This run uses the ASAP7 PDK with modified .lib files. The gates' delay, capacitance and power values were changed, so the results differ from those of the original ASAP7. The other PDK files (.lef, .gds, wire RC) are unchanged.

**src/rtl/root_req_dispatch.sv**
```systemverilog
// root_req_dispatch: request FIFO and single-in-flight launcher for the
// fixed-point root engine. Degree-0 requests are answered locally with an
// error response. Optional engine watchdog: define ROOT_REQ_DISPATCH_WATCHDOG_EN.
module root_req_dispatch #(
  parameter int DEPTH   = 4,
  parameter int TIMEOUT = 1023
) (
  input  logic        clk,
  input  logic        rst_n,
  input  logic        req_valid,
  output logic        req_ready,
  input  logic [9:0]  req_radicand,
  input  logic [2:0]  req_degree,
  output logic        eng_in_valid,
  output logic [9:0]  eng_data_1,
  output logic [2:0]  eng_data_2,
  input  logic        eng_out_valid,
  input  logic [19:0] eng_out_data,
  output logic        rsp_valid,
  input  logic        rsp_ready,
  output logic [19:0] rsp_data,
  output logic [9:0]  rsp_radicand,
  output logic [2:0]  rsp_degree,
  output logic        rsp_err
);
  localparam int PW = $clog2(DEPTH);
  localparam int CW = PW + 1;
  localparam logic [CW-1:0] FULL = CW'(DEPTH);

`ifdef ROOT_REQ_DISPATCH_WATCHDOG_EN
  typedef enum logic [1:0] {IDLE, WAIT, RESP, DRAIN} state_t;
  localparam int TW = $clog2(TIMEOUT + 1);
  localparam logic [TW-1:0] TMAX = TW'(TIMEOUT);
  logic [TW-1:0] wd_cnt;
  logic          timed_out;   // current RESP is a timeout response
  logic          eng_ov_q;    // previous-cycle eng_out_valid, for edge detect
  logic          stale_seen;  // late result already arrived before DRAIN
  logic          eng_rise;
  assign eng_rise = eng_out_valid && !eng_ov_q;
`else
  typedef enum logic [1:0] {IDLE, WAIT, RESP} state_t;
  logic unused_timeout;
  assign unused_timeout = (TIMEOUT != 0);
`endif

  state_t        state;
  logic [12:0]   mem [DEPTH];
  logic [PW-1:0] wr_ptr, rd_ptr;
  logic [CW-1:0] count;
  logic          push, pop;
  logic [9:0]    head_rad;
  logic [2:0]    head_deg;

  // No look-ahead on a same-cycle pop: a full queue always refuses.
  assign req_ready = (count != FULL);
  assign push      = req_valid && req_ready;
  // Lingering eng_out_valid (second result cycle) must not overlap a new launch.
  assign pop       = (state == IDLE) && (count != '0) && !eng_out_valid;
  assign {head_rad, head_deg} = mem[rd_ptr];

  // Queue storage; contents need no reset since count guards reads.
  always_ff @(posedge clk) begin
    if (push) mem[wr_ptr] <= {req_radicand, req_degree};
  end

  // Queue pointers and occupancy; pointers wrap naturally (DEPTH is 2^n).
  always_ff @(posedge clk or negedge rst_n) begin
    if (!rst_n) begin
      wr_ptr <= '0;
      rd_ptr <= '0;
      count  <= '0;
    end else begin
      if (push) wr_ptr <= wr_ptr + PW'(1);
      if (pop)  rd_ptr <= rd_ptr + PW'(1);
      case ({push, pop})
        2'b10:   count <= count + CW'(1);
        2'b01:   count <= count - CW'(1);
        default: ;
      endcase
    end
  end

  // Dispatch FSM with registered engine and response outputs.
  always_ff @(posedge clk or negedge rst_n) begin
    if (!rst_n) begin
      state        <= IDLE;
      eng_in_valid <= 1'b0;
      eng_data_1   <= '0;
      eng_data_2   <= '0;
      rsp_valid    <= 1'b0;
      rsp_data     <= '0;
      rsp_radicand <= '0;
      rsp_degree   <= '0;
      rsp_err      <= 1'b0;
`ifdef ROOT_REQ_DISPATCH_WATCHDOG_EN
      wd_cnt       <= '0;
      timed_out    <= 1'b0;
      eng_ov_q     <= 1'b0;
      stale_seen   <= 1'b0;
`endif
    end else begin
      eng_in_valid <= 1'b0;
`ifdef ROOT_REQ_DISPATCH_WATCHDOG_EN
      eng_ov_q     <= eng_out_valid;
`endif
      case (state)
        IDLE: begin
          if (pop) begin
            if (head_deg == 3'd0) begin
              rsp_valid    <= 1'b1;
              rsp_data     <= '0;
              rsp_err      <= 1'b1;
              rsp_radicand <= head_rad;
              rsp_degree   <= head_deg;
              state        <= RESP;
            end else begin
              eng_data_1   <= head_rad;
              eng_data_2   <= head_deg;
              eng_in_valid <= 1'b1;
              state        <= WAIT;
`ifdef ROOT_REQ_DISPATCH_WATCHDOG_EN
              wd_cnt       <= '0;
`endif
            end
          end
        end
        WAIT: begin
          // Echo comes from the launch registers, which still hold the request.
          if (eng_out_valid) begin
            rsp_valid    <= 1'b1;
            rsp_data     <= eng_out_data;
            rsp_err      <= 1'b0;
            rsp_radicand <= eng_data_1;
            rsp_degree   <= eng_data_2;
            state        <= RESP;
          end
`ifdef ROOT_REQ_DISPATCH_WATCHDOG_EN
          else if (wd_cnt == TMAX) begin
            rsp_valid    <= 1'b1;
            rsp_data     <= 20'hFFFFF;
            rsp_err      <= 1'b1;
            rsp_radicand <= eng_data_1;
            rsp_degree   <= eng_data_2;
            timed_out    <= 1'b1;
            stale_seen   <= 1'b0;
            state        <= RESP;
          end else begin
            wd_cnt <= wd_cnt + TW'(1);
          end
`endif
        end
        RESP: begin
`ifdef ROOT_REQ_DISPATCH_WATCHDOG_EN
          // The late result may land while the host still holds off.
          if (timed_out && eng_rise) stale_seen <= 1'b1;
`endif
          if (rsp_ready) begin
            rsp_valid <= 1'b0;
`ifdef ROOT_REQ_DISPATCH_WATCHDOG_EN
            state     <= timed_out ? DRAIN : IDLE;
            timed_out <= 1'b0;
`else
            state     <= IDLE;
`endif
          end
        end
`ifdef ROOT_REQ_DISPATCH_WATCHDOG_EN
        DRAIN: begin
          // Swallow the stale result before the engine is reused.
          if (stale_seen || eng_rise) begin
            stale_seen <= 1'b0;
            state      <= IDLE;
          end
        end
`endif
        default: state <= IDLE;
      endcase
    end
  end
endmodule

```
**config.mk**
```make
export PLATFORM = asap7
export DESIGN_NAME = root_req_dispatch
export DESIGN_NICKNAME = d
export VERILOG_FILES = /design/src/rtl/root_req_dispatch.sv
export SDC_FILE = /design/constraint.sdc
export NUM_CORES = 1
export LEC_CHECK = 0
export BC_NLDM_LIB_FILES = /design/modified/asap7sc7p5t_AO_RVT_FF_nldm_211120.lib /design/modified/asap7sc7p5t_INVBUF_RVT_FF_nldm_220122.lib /design/modified/asap7sc7p5t_OA_RVT_FF_nldm_211120.lib /design/modified/asap7sc7p5t_SIMPLE_RVT_FF_nldm_211120.lib /design/modified/asap7sc7p5t_SEQ_RVT_FF_nldm_220123.lib
export BUFFER_PORTS_ARGS = -buffer_cell BUFx2_ASAP7_75t_R
export CAP_MARGIN = 10
export CORE_ASPECT_RATIO = 0.7
export CORE_MARGIN = 3
export CORE_UTILIZATION = 40
export CORNER = BC
export DETAILED_ROUTE_END_ITERATION = 7
export PLACE_DENSITY = 0.61
export SYNTH_ARGS = -nofsm -noshare
export SYNTH_HDL_FRONTEND = slang
export SYNTH_SLANG_ARGS = --single-unit
```
**constraint.sdc**
```tcl
# times in ps, capacitances in fF
create_clock -name clk -period 165 [get_ports clk]
set_input_delay 8.25 -clock clk [delete_from_list [all_inputs] [get_ports clk]]
set_output_delay 8.25 -clock clk [all_outputs]
set_load 5 [all_outputs]
```
**asap7_excerpts/config.mk**
```make
# Excerpt of asap7/config.mk
# A value set with ?= is a default, which the design's own settings replace.
export DONT_USE_CELLS          = *x1p*_ASAP7* *xp*_ASAP7*
export DONT_USE_CELLS          += SDF* ICG*
export IO_PLACER_H             ?= M4
export IO_PLACER_V             ?= M5
export PLACE_DENSITY ?= 0.60
export MIN_ROUTING_LAYER       ?= M2
export MIN_CLK_ROUTING_LAYER   ?= M4
export MAX_ROUTING_LAYER       ?= M7
```
**asap7_excerpts/tech.lef**
```lef
# Excerpt of asap7/lef/asap7_tech_1x_201209.lef
LAYER M1
  TYPE ROUTING ;
  DIRECTION VERTICAL ;
  PITCH 0.036 ;
  WIDTH 0.018 ;
END M1
LAYER M2
  TYPE ROUTING ;
  DIRECTION HORIZONTAL ;
  WIDTH 0.018 ;
  PITCH 0.045 0.036 ;
END M2
LAYER M3
  TYPE ROUTING ;
  DIRECTION VERTICAL ;
  PITCH 0.036 ;
  WIDTH 0.018 ;
END M3
LAYER M4
  TYPE ROUTING ;
  DIRECTION HORIZONTAL ;
  PITCH 0.048 ;
  WIDTH 0.024 ;
END M4
LAYER M5
  TYPE ROUTING ;
  DIRECTION VERTICAL ;
  PITCH 0.048 ;
  WIDTH 0.024 ;
END M5
LAYER M6
  TYPE ROUTING ;
  DIRECTION HORIZONTAL ;
  PITCH 0.064 ;
  WIDTH 0.032 ;
END M6
LAYER M7
  TYPE ROUTING ;
  DIRECTION VERTICAL ;
  PITCH 0.064 ;
  WIDTH 0.032 ;
  TYPE ROUTING ;
  DIRECTION VERTICAL ;
END M7
# Excerpt of asap7/lef/asap7sc7p5t_28_R_1x_220121a.lef
SITE asap7sc7p5t
  CLASS CORE ;
  SIZE 0.054 BY 0.270 ;
END asap7sc7p5t
```
**asap7_excerpts/setRC.tcl**
```tcl
# Excerpt of asap7/setRC.tcl
# Resistance in kohm and capacitance in fF, per um of wire. Final timing uses extracted values instead.
set_layer_rc -layer M2 -resistance 4.62311E-02 -capacitance 1.84542E-01
set_layer_rc -layer M3 -resistance 3.63251E-02 -capacitance 1.53955E-01
set_layer_rc -layer M4 -resistance 2.03083E-02 -capacitance 1.89434E-01
set_layer_rc -layer M5 -resistance 1.93005E-02 -capacitance 1.71593E-01
set_layer_rc -layer M6 -resistance 1.18619E-02 -capacitance 1.76146E-01
set_layer_rc -layer M7 -resistance 1.25311E-02 -capacitance 1.47030E-01
set_wire_rc -signal -resistance 3.23151E-02 -capacitance 1.73323E-01
set_wire_rc -clock -resistance 5.13971E-02 -capacitance 1.44549E-01
```
**asap7_excerpts/modified/cells.lib**
```liberty
/* Modified .lib (not the original ASAP7 values) */
/* Excerpt of the modified library that the flow read. It holds, for a selection of cell families,
   the type with the most instances after synthesis. Some cells of the worst setup path after
   synthesis are included. Some of that path's arcs have their delay table, with only the index
   points near the path's slews and loads. Of an arc's conditions, only those that set its delay on
   the path are kept. The other tables are samples, cut to their first index points. All files have
   the units and conditions of the first. Everything else is left out. */
/* /design/modified/asap7sc7p5t_AO_RVT_FF_nldm_211120.lib (modified) */
library (asap7sc7p5t_AO_RVT_FF_nldm_211120) {
  delay_model : table_lookup;
  capacitive_load_unit (1,ff);
  leakage_power_unit : "1pW";
  time_unit : "1ps";
  voltage_unit : "1V";
  nom_voltage : 0.77;
  lu_table_template (delay_template_7x7_x1) {
    variable_1 : input_net_transition;
    variable_2 : total_output_net_capacitance;
  }
  power_lut_template (power_template_7x7_x1) {
    variable_1 : input_transition_time;
    variable_2 : total_output_net_capacitance;
  }
  cell (AO21x1_ASAP7_75t_R) {
    area : 0.08748;
    leakage_power () {
      value : 114.001;
    }
    pin (Y) {
      direction : output;
      function : "(A1 * A2) + (B)";
      max_capacitance : 46.08;
      internal_power () {
        related_pin : "B";
        when : "(!A1 * !A2)";
        rise_power (power_template_7x7_x1) {
          index_1 ("5, 10, 20");
          index_2 ("0.72, 1.44, 2.88");
          values ( \
            "0.200546, 0.209981, 0.218163", \
            "0.190917, 0.19868, 0.207149", \
            "0.185279, 0.192316, 0.20126" \
          );
        }
      }
    }
    pin (A1) {
      direction : input;
      capacitance : 0.446406;
      rise_capacitance : 0.446406;
      fall_capacitance : 0.44035;
    }
    pin (A2) {
      direction : input;
      capacitance : 0.456605;
      rise_capacitance : 0.456605;
      fall_capacitance : 0.456481;
    }
    pin (B) {
      direction : input;
      capacitance : 0.456813;
      rise_capacitance : 0.451309;
      fall_capacitance : 0.456813;
    }
  }
  cell (AOI21x1_ASAP7_75t_R) {
    area : 0.11664;
    pin (Y) {
      direction : output;
      function : "(!A1 * !B) + (!A2 * !B)";
      max_capacitance : 23.04;
      timing () {
        related_pin : "B";
        timing_sense : negative_unate;
        timing_type : combinational;
        when : "(A1 * !A2)";
        cell_rise (delay_template_7x7_x1) {
          index_1 ("5, 10");
          index_2 ("0.36, 0.72");
          values ( \
            "5.13415, 5.90792", \
            "6.27902, 7.05478" \
          );
        }
      }
    }
    pin (A1) {
      direction : input;
      capacitance : 0.892649;
      rise_capacitance : 0.880762;
      fall_capacitance : 0.892649;
    }
    pin (A2) {
      direction : input;
      capacitance : 0.784634;
      rise_capacitance : 0.783965;
      fall_capacitance : 0.784634;
    }
    pin (B) {
      direction : input;
      capacitance : 0.893966;
      rise_capacitance : 0.893966;
      fall_capacitance : 0.892174;
    }
  }
}
/* /design/modified/asap7sc7p5t_INVBUF_RVT_FF_nldm_220122.lib (modified) */
library (asap7sc7p5t_INVBUF_RVT_FF_nldm_211120) {
  lu_table_template (delay_template_7x7_x1) {
    variable_1 : input_net_transition;
    variable_2 : total_output_net_capacitance;
  }
  cell (BUFx2_ASAP7_75t_R) {
    area : 0.0729;
    leakage_power () {
      value : 144.384;
    }
    pin (Y) {
      direction : output;
      function : "A";
      max_capacitance : 92.16;
    }
    pin (A) {
      direction : input;
      capacitance : 0.403929;
      rise_capacitance : 0.403929;
      fall_capacitance : 0.403694;
    }
  }
  cell (BUFx3_ASAP7_75t_R) {
    area : 0.08748;
    pin (Y) {
      direction : output;
      function : "A";
      max_capacitance : 92.16;
      timing () {
        related_pin : "A";
        timing_sense : positive_unate;
        timing_type : combinational;
        cell_fall (delay_template_7x7_x1) {
          index_1 ("5, 10, 20, 40");
          index_2 ("2.88, 5.76, 11.52");
          values ( \
            "8.96071, 10.7264, 13.8449", \
            "10.0105, 11.7718, 14.8915", \
            "12.0128, 13.7774, 16.9055", \
            "15.0758, 16.9186, 20.1082" \
          );
        }
      }
    }
    pin (A) {
      direction : input;
      capacitance : 0.485459;
      rise_capacitance : 0.485356;
      fall_capacitance : 0.485459;
    }
  }
  cell (INVx1_ASAP7_75t_R) {
    area : 0.04374;
    leakage_power () {
      value : 49.2505;
    }
    pin (Y) {
      direction : output;
      function : "!A";
      max_capacitance : 46.08;
      timing () {
        related_pin : "A";
        timing_sense : negative_unate;
        timing_type : combinational;
        cell_fall (delay_template_7x7_x1) {
          index_1 ("10, 20");
          index_2 ("0.72, 1.44, 2.88, 5.76");
          values ( \
            "5.08297, 6.82557, 9.77794, 15.4582", \
            "6.3996, 8.73777, 12.3487, 18.2743" \
          );
        }
      }
    }
    pin (A) {
      direction : input;
      capacitance : 0.615344;
      rise_capacitance : 0.61531;
      fall_capacitance : 0.615344;
    }
  }
}
/* /design/modified/asap7sc7p5t_OA_RVT_FF_nldm_211120.lib (modified) */
library (asap7sc7p5t_OA_RVT_FF_nldm_211120) {
  lu_table_template (delay_template_7x7_x1) {
    variable_1 : input_net_transition;
    variable_2 : total_output_net_capacitance;
  }
  power_lut_template (power_template_7x7_x1) {
    variable_1 : input_transition_time;
    variable_2 : total_output_net_capacitance;
  }
  cell (OA211x2_ASAP7_75t_R) {
    area : 0.11664;
    leakage_power () {
      value : 97.7843;
    }
    pin (Y) {
      direction : output;
      function : "(A1 * B * C) + (A2 * B * C)";
      max_capacitance : 92.16;
      timing () {
        related_pin : "A2";
        timing_sense : positive_unate;
        timing_type : combinational;
        cell_fall (delay_template_7x7_x1) {
          index_1 ("5, 10");
          index_2 ("1.44, 2.88, 5.76");
          values ( \
            "19.3679, 21.8014, 25.7562", \
            "20.495, 22.9189, 26.8789" \
          );
        }
      }
      timing () {
        related_pin : "C";
        timing_sense : positive_unate;
        timing_type : combinational;
        when : "(A1 * A2 * B)";
        cell_fall (delay_template_7x7_x1) {
          index_1 ("5, 10, 20");
          index_2 ("1.44, 2.88");
          values ( \
            "23.615, 26.1418", \
            "24.9434, 27.4818", \
            "27.7976, 30.3403" \
          );
        }
      }
      internal_power () {
        related_pin : "C";
        when : "(!A1 * A2 * B)";
        rise_power (power_template_7x7_x1) {
          index_1 ("5, 10");
          index_2 ("1.44, 2.88, 5.76");
          values ( \
            "0.360388, 0.369809, 0.38431", \
            "0.357046, 0.366148, 0.380774" \
          );
        }
      }
    }
    pin (A1) {
      direction : input;
      capacitance : 0.470814;
      rise_capacitance : 0.466876;
      fall_capacitance : 0.470814;
    }
    pin (A2) {
      direction : input;
      capacitance : 0.496265;
      rise_capacitance : 0.495958;
      fall_capacitance : 0.496265;
    }
    pin (B) {
      direction : input;
      capacitance : 0.380205;
      rise_capacitance : 0.380205;
      fall_capacitance : 0.374353;
    }
    pin (C) {
      direction : input;
      capacitance : 0.389117;
      rise_capacitance : 0.389117;
      fall_capacitance : 0.382054;
    }
  }
}
/* /design/modified/asap7sc7p5t_SIMPLE_RVT_FF_nldm_211120.lib (modified) */
library (asap7sc7p5t_SIMPLE_RVT_FF_nldm_250407) {
  lu_table_template (delay_template_7x7) {
    variable_1 : input_net_transition;
    variable_2 : total_output_net_capacitance;
  }
  cell (AND3x1_ASAP7_75t_R) {
    area : 0.08748;
    cell_leakage_power : 105.106;
    leakage_power () {
      value : 105.106;
    }
    pin (Y) {
      direction : output;
      function : "(A * B * C)";
      max_capacitance : 46.08;
      timing () {
        related_pin : "A";
        timing_sense : positive_unate;
        timing_type : combinational;
        cell_rise (delay_template_7x7) {
          index_1 ("5, 10");
          index_2 ("0.72, 1.44");
          values ( \
            "10.4224, 12.1163", \
            "11.2533, 12.9377" \
          );
        }
      }
    }
    pin (A) {
      direction : input;
      capacitance : 0.574923;
      rise_capacitance : 0.574131;
      fall_capacitance : 0.574923;
    }
    pin (B) {
      direction : input;
      capacitance : 0.538953;
      rise_capacitance : 0.538953;
      fall_capacitance : 0.529123;
    }
    pin (C) {
      direction : input;
      capacitance : 0.567967;
      rise_capacitance : 0.567967;
      fall_capacitance : 0.557461;
    }
  }
  cell (NAND2x1_ASAP7_75t_R) {
    area : 0.08748;
    cell_leakage_power : 102.962;
    leakage_power () {
      value : 102.962;
    }
    pin (Y) {
      direction : output;
      function : "(!A) + (!B)";
      max_capacitance : 46.08;
      timing () {
        related_pin : "A";
        timing_sense : negative_unate;
        timing_type : combinational;
        cell_rise (delay_template_7x7) {
          index_1 ("5, 10, 20");
          index_2 ("0.72, 1.44");
          values ( \
            "5.27336, 6.6349", \
            "6.38791, 7.75758", \
            "8.36012, 9.98981" \
          );
        }
      }
    }
    pin (A) {
      direction : input;
      capacitance : 0.776866;
      rise_capacitance : 0.776866;
      fall_capacitance : 0.752623;
    }
    pin (B) {
      direction : input;
      capacitance : 0.777996;
      rise_capacitance : 0.776837;
      fall_capacitance : 0.777996;
    }
  }
  cell (NOR2x1_ASAP7_75t_R) {
    area : 0.08748;
    cell_leakage_power : 65.1395;
    leakage_power () {
      value : 65.1395;
    }
    pin (Y) {
      direction : output;
      function : "(!A * !B)";
      max_capacitance : 46.08;
      timing () {
        related_pin : "A";
        timing_sense : negative_unate;
        timing_type : combinational;
        cell_rise (delay_template_7x7) {
          index_1 ("5, 10, 20");
          index_2 ("0.72, 1.44, 2.88");
          values ( \
            "3.98137, 5.08985, 7.25789", \
            "4.69651, 5.84037, 8.01925", \
            "5.61784, 6.98163, 9.40273" \
          );
        }
      }
    }
    pin (A) {
      direction : input;
      capacitance : 1.00228;
      rise_capacitance : 0.96853;
      fall_capacitance : 1.00228;
    }
    pin (B) {
      direction : input;
      capacitance : 1.01585;
      rise_capacitance : 1.01585;
      fall_capacitance : 1.01405;
    }
  }
  cell (OR2x2_ASAP7_75t_R) {
    area : 0.08748;
    cell_leakage_power : 129.227;
    leakage_power () {
      value : 129.227;
    }
    pin (Y) {
      direction : output;
      function : "(A) + (B)";
      max_capacitance : 92.16;
    }
    pin (A) {
      direction : input;
      capacitance : 0.591343;
      rise_capacitance : 0.578356;
      fall_capacitance : 0.591343;
    }
    pin (B) {
      direction : input;
      capacitance : 0.589203;
      rise_capacitance : 0.589203;
      fall_capacitance : 0.588615;
    }
  }
  cell (OR4x1_ASAP7_75t_R) {
    area : 0.10206;
    pin (Y) {
      direction : output;
      function : "(A) + (B) + (C) + (D)";
      max_capacitance : 46.08;
      timing () {
        related_pin : "C";
        timing_sense : positive_unate;
        timing_type : combinational;
        cell_fall (delay_template_7x7) {
          index_1 ("10, 20");
          index_2 ("1.44, 2.88");
          values ( \
            "21.0047, 24.4427", \
            "22.2919, 25.7302" \
          );
        }
      }
    }
    pin (A) {
      direction : input;
      capacitance : 0.676638;
      rise_capacitance : 0.676638;
      fall_capacitance : 0.675041;
    }
    pin (B) {
      direction : input;
      capacitance : 0.632054;
      rise_capacitance : 0.620208;
      fall_capacitance : 0.632054;
    }
    pin (C) {
      direction : input;
      capacitance : 0.630704;
      rise_capacitance : 0.617656;
      fall_capacitance : 0.630704;
    }
    pin (D) {
      direction : input;
      capacitance : 0.649356;
      rise_capacitance : 0.63517;
      fall_capacitance : 0.649356;
    }
  }
  cell (TIEHIx1_ASAP7_75t_R) {
    area : 0.04374;
    cell_leakage_power : 0.78701;
    leakage_power () {
      value : 0.78701;
    }
    pin (H) {
      direction : output;
      function : "1";
    }
  }
  cell (XNOR2x2_ASAP7_75t_R) {
    area : 0.16038;
    cell_leakage_power : 301.012;
    leakage_power () {
      value : 301.012;
    }
    pin (Y) {
      direction : output;
      function : "(A * B) + (!A * !B)";
      max_capacitance : 92.16;
      timing () {
        related_pin : "A";
        timing_sense : non_unate;
        timing_type : combinational;
        cell_rise (delay_template_7x7) {
          index_1 ("5, 10, 20");
          index_2 ("1.44, 2.88");
          values ( \
            "17.8324, 19.7823", \
            "18.826, 20.7806", \
            "20.5651, 22.5172" \
          );
        }
      }
    }
    pin (A) {
      direction : input;
      capacitance : 1.08224;
      rise_capacitance : 1.07583;
      fall_capacitance : 1.08224;
    }
    pin (B) {
      direction : input;
      capacitance : 1.01434;
      rise_capacitance : 1.01434;
      fall_capacitance : 0.918217;
    }
  }
}
/* /design/modified/asap7sc7p5t_SEQ_RVT_FF_nldm_220123.lib (modified) */
library (asap7sc7p5t_SEQ_RVT_FF_nldm_220123) {
  lu_table_template (delay_template_7x7) {
    variable_1 : input_net_transition;
    variable_2 : total_output_net_capacitance;
  }
  power_lut_template (passive_power_template_7x1) {
    variable_1 : input_transition_time;
  }
  cell (DFFASRHQNx1_ASAP7_75t_R) {
    area : 0.37908;
    leakage_power () {
      value : 188.764;
    }
    pin (QN) {
      direction : output;
      function : "IQN";
      max_capacitance : 46.08;
      timing () {
        related_pin : "CLK";
        timing_sense : non_unate;
        timing_type : rising_edge;
        cell_rise (delay_template_7x7) {
          index_1 ("5, 10, 20");
          index_2 ("1.44, 2.88, 5.76");
          values ( \
            "27.9283, 31.9507, 38.6285", \
            "28.9807, 33.005, 39.6815", \
            "30.8493, 34.8734, 41.5519" \
          );
        }
      }
    }
    pin (CLK) {
      direction : input;
      capacitance : 0.49812;
      rise_capacitance : 0.49812;
      fall_capacitance : 0.497928;
      internal_power () {
        when : "(!D * !RESETN * !SETN * !QN)";
        rise_power (passive_power_template_7x1) {
          index_1 ("5, 10, 20");
          values ( \
            "0.525165, 0.517566, 0.510206" \
          );
        }
      }
    }
    pin (D) {
      direction : input;
      capacitance : 0.617195;
      rise_capacitance : 0.617195;
      fall_capacitance : 0.614306;
    }
    pin (RESETN) {
      direction : input;
      capacitance : 0.79488;
      rise_capacitance : 0.79488;
      fall_capacitance : 0.7923;
    }
    pin (SETN) {
      direction : input;
      capacitance : 1.15282;
      rise_capacitance : 1.15049;
      fall_capacitance : 1.15282;
    }
    ff (IQN,IQNN) {
      clear : "!SETN";
      clocked_on : "CLK";
      next_state : "!D";
      preset : "!RESETN";
    }
  }
}
```
Results with the modified .lib:
After elaboration in Yosys (flattened, before gate mapping):

Memory sizes are Yosys's and may differ from the RTL's.
Cells that the tools add are included.

* ROM bits: 0
* word-level logic and storage cells: 71
* memories kept: 1
* flip-flop bits (word level): 58
* bits in writable memories: 52
* latch bits: 0

Memories
* mem: depth 4, width 13, read ports 1, clocked after Yosys merged registers in 0, wr ports 1, RTL line 47 `logic [12:0] mem [DEPTH];`

* shifts and indexed selects: 0
* reductions and logical operators: 14
* mux-type cells: 30
* add/subtract/negate cells: 4
* bitwise operators: 1
* eq/ne operators: 9
* $lt $le $gt $ge: 0
* div/mod/pow operators: 0
* multipliers: 0

Operator list (number)
* $mux W20: 3
* $pmux W20 S2: 1
* $mux W10: 3
* $pmux W10 S2: 1
* $pmux W3 S2: 2
* $mux W1: 10
* $mux W3: 3
* $mux W2: 4
* $ne A2 B2 Y1 const B: 3
* $pmux W2 S3: 1
* $reduce_and A3 Y1: 2
* $reduce_bool A3 Y1: 2
* $reduce_and A5 Y1: 1
* $add A2 B1 Y2 const B: 2
* $eq A2 B1 Y1 const B: 2
* $eq A2 B2 Y1 const B: 2
* $reduce_and A4 Y1: 1
* $reduce_bool A2 Y1: 2
* $add A3 B1 Y3 const B: 1
* $logic_and A1 B1 Y1: 3
* $logic_not A3 Y1: 1
* $ne A3 B3 Y1 const B: 1
* $pmux W1 S3: 1
* $sub A3 B1 Y3 const B: 1
* other kinds (5): 5

Longest topological paths before layout:

* depth after elaboration: 5
* depth in mapped cells: 8
* mapped depth without buffers: 6

Worst setup path before layout:

OpenSTA, ideal clock, no wires.

* path kind: flip-flop to flip-flop
* start point: register rd_ptr[1]
* end point: register eng_data_1[4]
* setup time: 10.2 ps
* stages on the path, launching flop included: 8
* path slack: 20.9 ps
* data required time: 154.8 ps
* path buffers: 2
* arrival: 133.9 ps
* path through: DFFASRHQNx1 INVx1 OA211x2 OR4x1 BUFx3 BUFx3 OA211x2 AOI21x1

* longest elaborated chain between the ends: 4

Ends and longest elaborated chain
* from (decl): RTL line 48 `logic [PW-1:0] wr_ptr, rd_ptr;`
* from (signal assigned): RTL line 74 `if (pop) rd_ptr <= rd_ptr + PW'(1);`
* $mem_v2 Z4 W13 *
* $logic_not A3 Y1: RTL line 109 `if (head_deg == 3'd0) begin`
* $not A1 Y1 (no line)
* $reduce_and A3 Y1 (no line)
* to (signal assigned): RTL line 117 `eng_data_1 <= head_rad;`
* to (decl): RTL line 15 `output logic [9:0] eng_data_1,`

Mark *: on every way between the ends. The rest lies on a longest branch, timed or not.
A chain may end at the register's enable or synchronous reset.

Worst setup path after layout:

* start point: register rd_ptr[1]
* end point: register rsp_radicand[7]

* longest elaborated chain between the ends: 4
* elaborated cells on any way between the ends: 7
* those cells by class: 1 x eq/ne; 3 x mux; 2 x reduce/logical; 1 x memory

Ends and longest elaborated chain
* $mem_v2 Z4 W13 *
* $logic_not A3 Y1 / $mux W10 (equally long branches): RTL line 109
* $ne A2 B1 Y1 (no line) / $mux W10 (equally long branches)
* $reduce_and A4 Y1 (no line) / $pmux W10 S2 (equally long branches)
* to (signal assigned): RTL line 113 `rsp_radicand <= head_rad;`
* to (signal assigned): RTL line 133 `rsp_radicand <= eng_data_1;`
* to (decl): RTL line 22 `output logic [9:0] rsp_radicand,`

Mark *: on every way between the ends. The rest lies on a longest branch, timed or not. The select of a mux whose other input is x is not followed.

Cells and area after synthesis, for the excerpt's cell types:

Cells by type
* INVx1: number 86, area of all instances 3.762 um^2
* OA211x2: number 71, area of all instances 8.281 um^2
* AO21x1: number 68, area of all instances 5.949 um^2
* NOR2x1: number 66, area of all instances 5.774 um^2
* DFFASRHQNx1: number 58, area of all instances 21.987 um^2
* AND3x1: number 40, area of all instances 3.499 um^2
* BUFx2: number 39, area of all instances 2.843 um^2
* NAND2x1: number 29, area of all instances 2.537 um^2
* AOI21x1: number 25, area of all instances 2.916 um^2
* BUFx3: number 7, area of all instances 0.612 um^2
* XNOR2x2: number 6, area of all instances 0.962 um^2
* OR2x2: number 5, area of all instances 0.437 um^2
* OR4x1: number 1, area of all instances 0.102 um^2
* TIEHIx1: number 1, area of all instances 0.044 um^2
* types not in the excerpt (14): number 96, area of all instances 20.018 um^2
* total: number 598, area of all instances 79.723 um^2

Slew, load and delay along the worst setup path after synthesis:

OpenSTA, ideal clock, no wires.

* path kind: flip-flop to flip-flop
* launch clock arrival: 0.0 ps

Arcs
* DFFASRHQNx1: timing arc CLK -> QN, transitions rise -> rise, input transition 0.0 ps, load capacitance 2.58 fF, arc delay 30.0 ps, arrival at the output 30.0 ps
* INVx1: timing arc A -> Y, transitions rise -> fall, input transition 17.6 ps, load capacitance 1.55 fF, arc delay 8.5 ps, arrival at the output 38.6 ps
* OA211x2: timing arc C -> Y, transitions fall -> fall, input transition 10.3 ps, load capacitance 1.63 fF, arc delay 25.4 ps, arrival at the output 64.0 ps
* OR4x1: timing arc C -> Y, transitions fall -> fall, input transition 10.2 ps, load capacitance 1.55 fF, arc delay 21.3 ps, arrival at the output 85.3 ps
* BUFx3: timing arc A -> Y, transitions fall -> fall, input transition 10.4 ps, load capacitance 6.24 fF, arc delay 12.1 ps, arrival at the output 97.4 ps
* BUFx3: timing arc A -> Y, transitions fall -> fall, input transition 8.8 ps, load capacitance 4.91 fF, arc delay 11.0 ps, arrival at the output 108.4 ps
* OA211x2: timing arc A2 -> Y, transitions fall -> fall, input transition 7.4 ps, load capacitance 0.89 fF, arc delay 19.0 ps, arrival at the output 127.4 ps
* AOI21x1: timing arc B -> Y, transitions fall -> rise, input transition 8.6 ps, load capacitance 0.62 fF, arc delay 6.5 ps, arrival at the output 133.9 ps

* arrival: 133.9 ps
* data required time: 154.8 ps
* path slack: 20.9 ps

Results with the modified .lib:
==> summary.md <==
| Metric | Value |
|---|---|
| Leak Pwr | `around 67 nW` |
| Global Route M3 Usage | `between 10% and 20%` |
| Crit path top cell by count | `OA211x2` |
| Root buffer cell | `BUFx4` |
| DPL Wire Length | `approximately 1400 um` |
| CP required | `~190 ps` |
| CP max stage cell | `DFFASRHQNx1` |
| Power density over the cells | `between 80000 and 90000 nW/um^2` |
| Sw frac | `roughly 31%` |
| Drt total wl | `between 1500 and 2000 um` |
| Least-Margin Pin Slew | `around 67 ps` |
| CTS max path bufs | `2` |
| GR Util M2 | `between 10% and 20%` |
| Post-layout util | `between 50 and 60%` |
| Setup TNS | `0 ps` |
| Psw | `approximately 2.4 mW` |
| Initial DRT Pass Iterations | `4` |
| PostCTS Resize Cnt | `0` |
| Crit Path Category | `flop to flop` |
| DRT antenna net count | `0` |
| Worst Clk Skew | `2.481 ps` |
| Finish-stage setup viols | `0` |
| Die area | `just over 400 um^2` |
| Reg power frac | `between 40 and 50%` |
| Final Max Tran Viols | `0` |
| Total GRT Usage | `under 10%` |
| Die Wd | `roughly 23 um` |
| PortBufs | `between 80 and 90` |
| Via density | `6.705` |
| 1st-iter DRT viols | `185` |
| Final #Nets | `between 800 and 900` |
| M4 GRT Util | `2.015%` |
| Clk Latency, worst-skew pair | `31 ps` |
| Status | `finished clean` |
| Cts bufs inserted | `9` |
| Max Cap Violations | `0` |
| Chip Height | `17.81 um` |
| Top-Level Pins | `a little under 90` |
| H-tree depth | `3` |
| RSZ-0062 raised after global routing | `no` |
| Worst EP arrival | `~180 ps` |
| CTS tree | `done` |
| Placer Congestion | `around 0.54` |
| Core area | `191.1 um^2` |
| Clock power share | `a little over 7%` |
| CP Max Fanout | `33` |
| Slowest Stage Delay on Critical Path | `29 ps` |
| Most frequent cells in the layout | `BUFx2 (159), INVx1 (87), OA211x2 (71)` |
| Final critical-path required period | `approximately 160 ps` |
| F_max | `between 6000 and 7000 MHz` |
| CP endpoint kind | `flop` |
| Asr flop ratio synth | `52.73%` |
| DRC violation count after routing | `0` |
| Placed Instance Area | `89.65 um^2` |
| Post-Syn Area per Cell | `around 0.13 um^2` |
| GRT Max-Usage Layer | `M2` |
| Synth warnings | `1` |
| First-pass GRT wire length | `just under 3000 um` |
| Vias | `about 6k` |
| Number of antenna diodes | `0` |
| Cell variety after synth | `28` |
| Top cells by area, synth | `DFFASRHQNx1 (28%), DFFHQNx1 (19%), OA211x2 (10%)` |
| Primary FF master, synth | `DFFASRHQNx1` |
| Worst Hold Class | `input port to flop` |
| Clock sink count | `110` |
| Final Hold Fails | `0` |
| Startpoint Class | `flop` |
| Layout cell share with drive strength beyond 1 | `38.37%` |
| Gr ovfl total | `0` |
| Commonest non-fill, non-tap cell in the layout | `BUFx2` |
| Largest net degree at the start of global routing | `37` |
| Fill count | `1044` |
| Synthesized flop and latch total | `between 100 and 150` |
| Post-synthesis cell count | `about 600` |
| Cell area after layout | `96.61 um^2` |
| Post-Synthesis Cell Area | `~80 um^2` |
| Slew margin rel. | `between 70% and 80%` |
| Final period utilization | `96.06%` |
| Power, Total | `7.822 mW` |
| CP Cell Sequence | `INVx1 > BUFx3 > OA211x2 > OR3x2 > BUFx6f > OA211x2 > AOI21x1` |
| Area added between synthesis and finish | `21.18%` |
| Logic pwr share | `a little over half` |
| Routed len/inst | `between 2 and 2.5 um` |
| Clock transition at path regs | `15 ps` |
| # rows | `42` |
| Share of the synthesized area in the top cell type | `27.58%` |
| VDD IR max | `0.01837 V` |
| Yosys top cell by area | `DFFASRHQNx1` |
| Initial Util | `a little over two fifths` |
| Pint | `5.434 mW` |
| Post-synthesis sequential area ratio | `between 40% and 50%` |
| Vias in the first global route | `5617` |
Yosys cell counts, drive strengths merged (5+ instances only):
cell and instances:
AND3 40, OR3 6, BUF 50, XNOR2 6, AOI21 25, INV 87
OA211 71, NAND2 29, NOR2 66, OA21 5, OR2 5, DFFASRHQN 58
AO21 86, DFFHQN 52
path summary, 6_finish.rpt:
| check | startpoint | end | slack [ps] | cells after the start |
|---|---|---|---|---|
| min in group asynchronous | rst_n | rsp_degree[1] | 7 | 4 |
| setup reg to reg | rd_ptr[1] | rsp_radicand[7] | 7 | 7 |
| max in group asynchronous | rst_n | eng_data_1[6] | 127 | 5 |
| hold / removal | req_radicand[2] | mem[0][5] | 2 | 4 |
| hold reg to reg | eng_data_2[0] | eng_data_2[0] | 26 | 1 |
| setup / recovery | rd_ptr[1] | rsp_radicand[7] | 7 | 7 |
layer usage:
metal / vias up / wire length (um)
M1: 2332 / -
M2: 3194 / 767
M3: 371 / 873
M4: 84 / 161
M5: 0 / 91
M6: 0 / 0
M7: - / 0
layout make-up:
cell class	count	area [um^2]	area share, %
Tap cell	84	2.449	2.535
Multi-Input combinational cell	350	34.67	35.89
Inverter	87	3.820	3.954
Sequential cell	110	37.15	38.45
Clock inverter	5	0.3791	0.3924
Tie cell	58	2.537	2.626
Clock buffer	11	1.152	1.192
Timing Repair Buffer	187	14.45	14.96
cell families after synthesis:
family                 count (synthesis)  synth area share [%]
AO/OA/AOI/OAI                        194                 25.60
XOR/XNOR                               6                 1.207
buffers and inverters                137                 9.857
flip-flops                           110                 46.60
other                                  1               0.05486
AND/OR/NAND/NOR                      150                 16.68
state kept, by name, summed over array words and instances, names as in the netlist, 2 cells and up:
register,flops
mem,52
rsp_data,20
eng_data_1,10
rsp_radicand,10
count,3
eng_data_2,3
rsp_degree,3
rd_ptr,2
state,2
wr_ptr,2
through the flow:
step	setup WS (ps)	std cells	hold slack (ps)
floorplan	20.90	655	-3.414
global placement	12.26	802	21.04
detailed placement	10.87	802	20.90
CTS	7.265	889	0.1974
global route	0.4979	892	0.5475
finish	6.502	892	2.129
power by group through the flow:
stage	clock network (mW)	logic, mW	registers (mW)
global placement	0	4.03	3.19
detailed placement	0	4.06	3.20
finish	0.563	4.11	3.15
CTS	0.571	4.11	3.15
floorplan	0	3.57	3.15
global route	0.595	4.28	3.18
timing repair:
item                                   CTS  global route
endpoints found under the hold margin  106             1
setup endpoints to repair                0             1
hold buffers                            71             1
setup buffers                            0             2
worst max-delay path, delay by kind of cell, from the launching register on:
kind | cells | cell delay (ps)
buffers and inverters | 3 | 31
DFF | 1 | 29
and+or+nand+nor | 1 | 19
AOI/OAI and AO/OA | 3 | 60
Note: power is estimated with default switching activity, not from simulation.
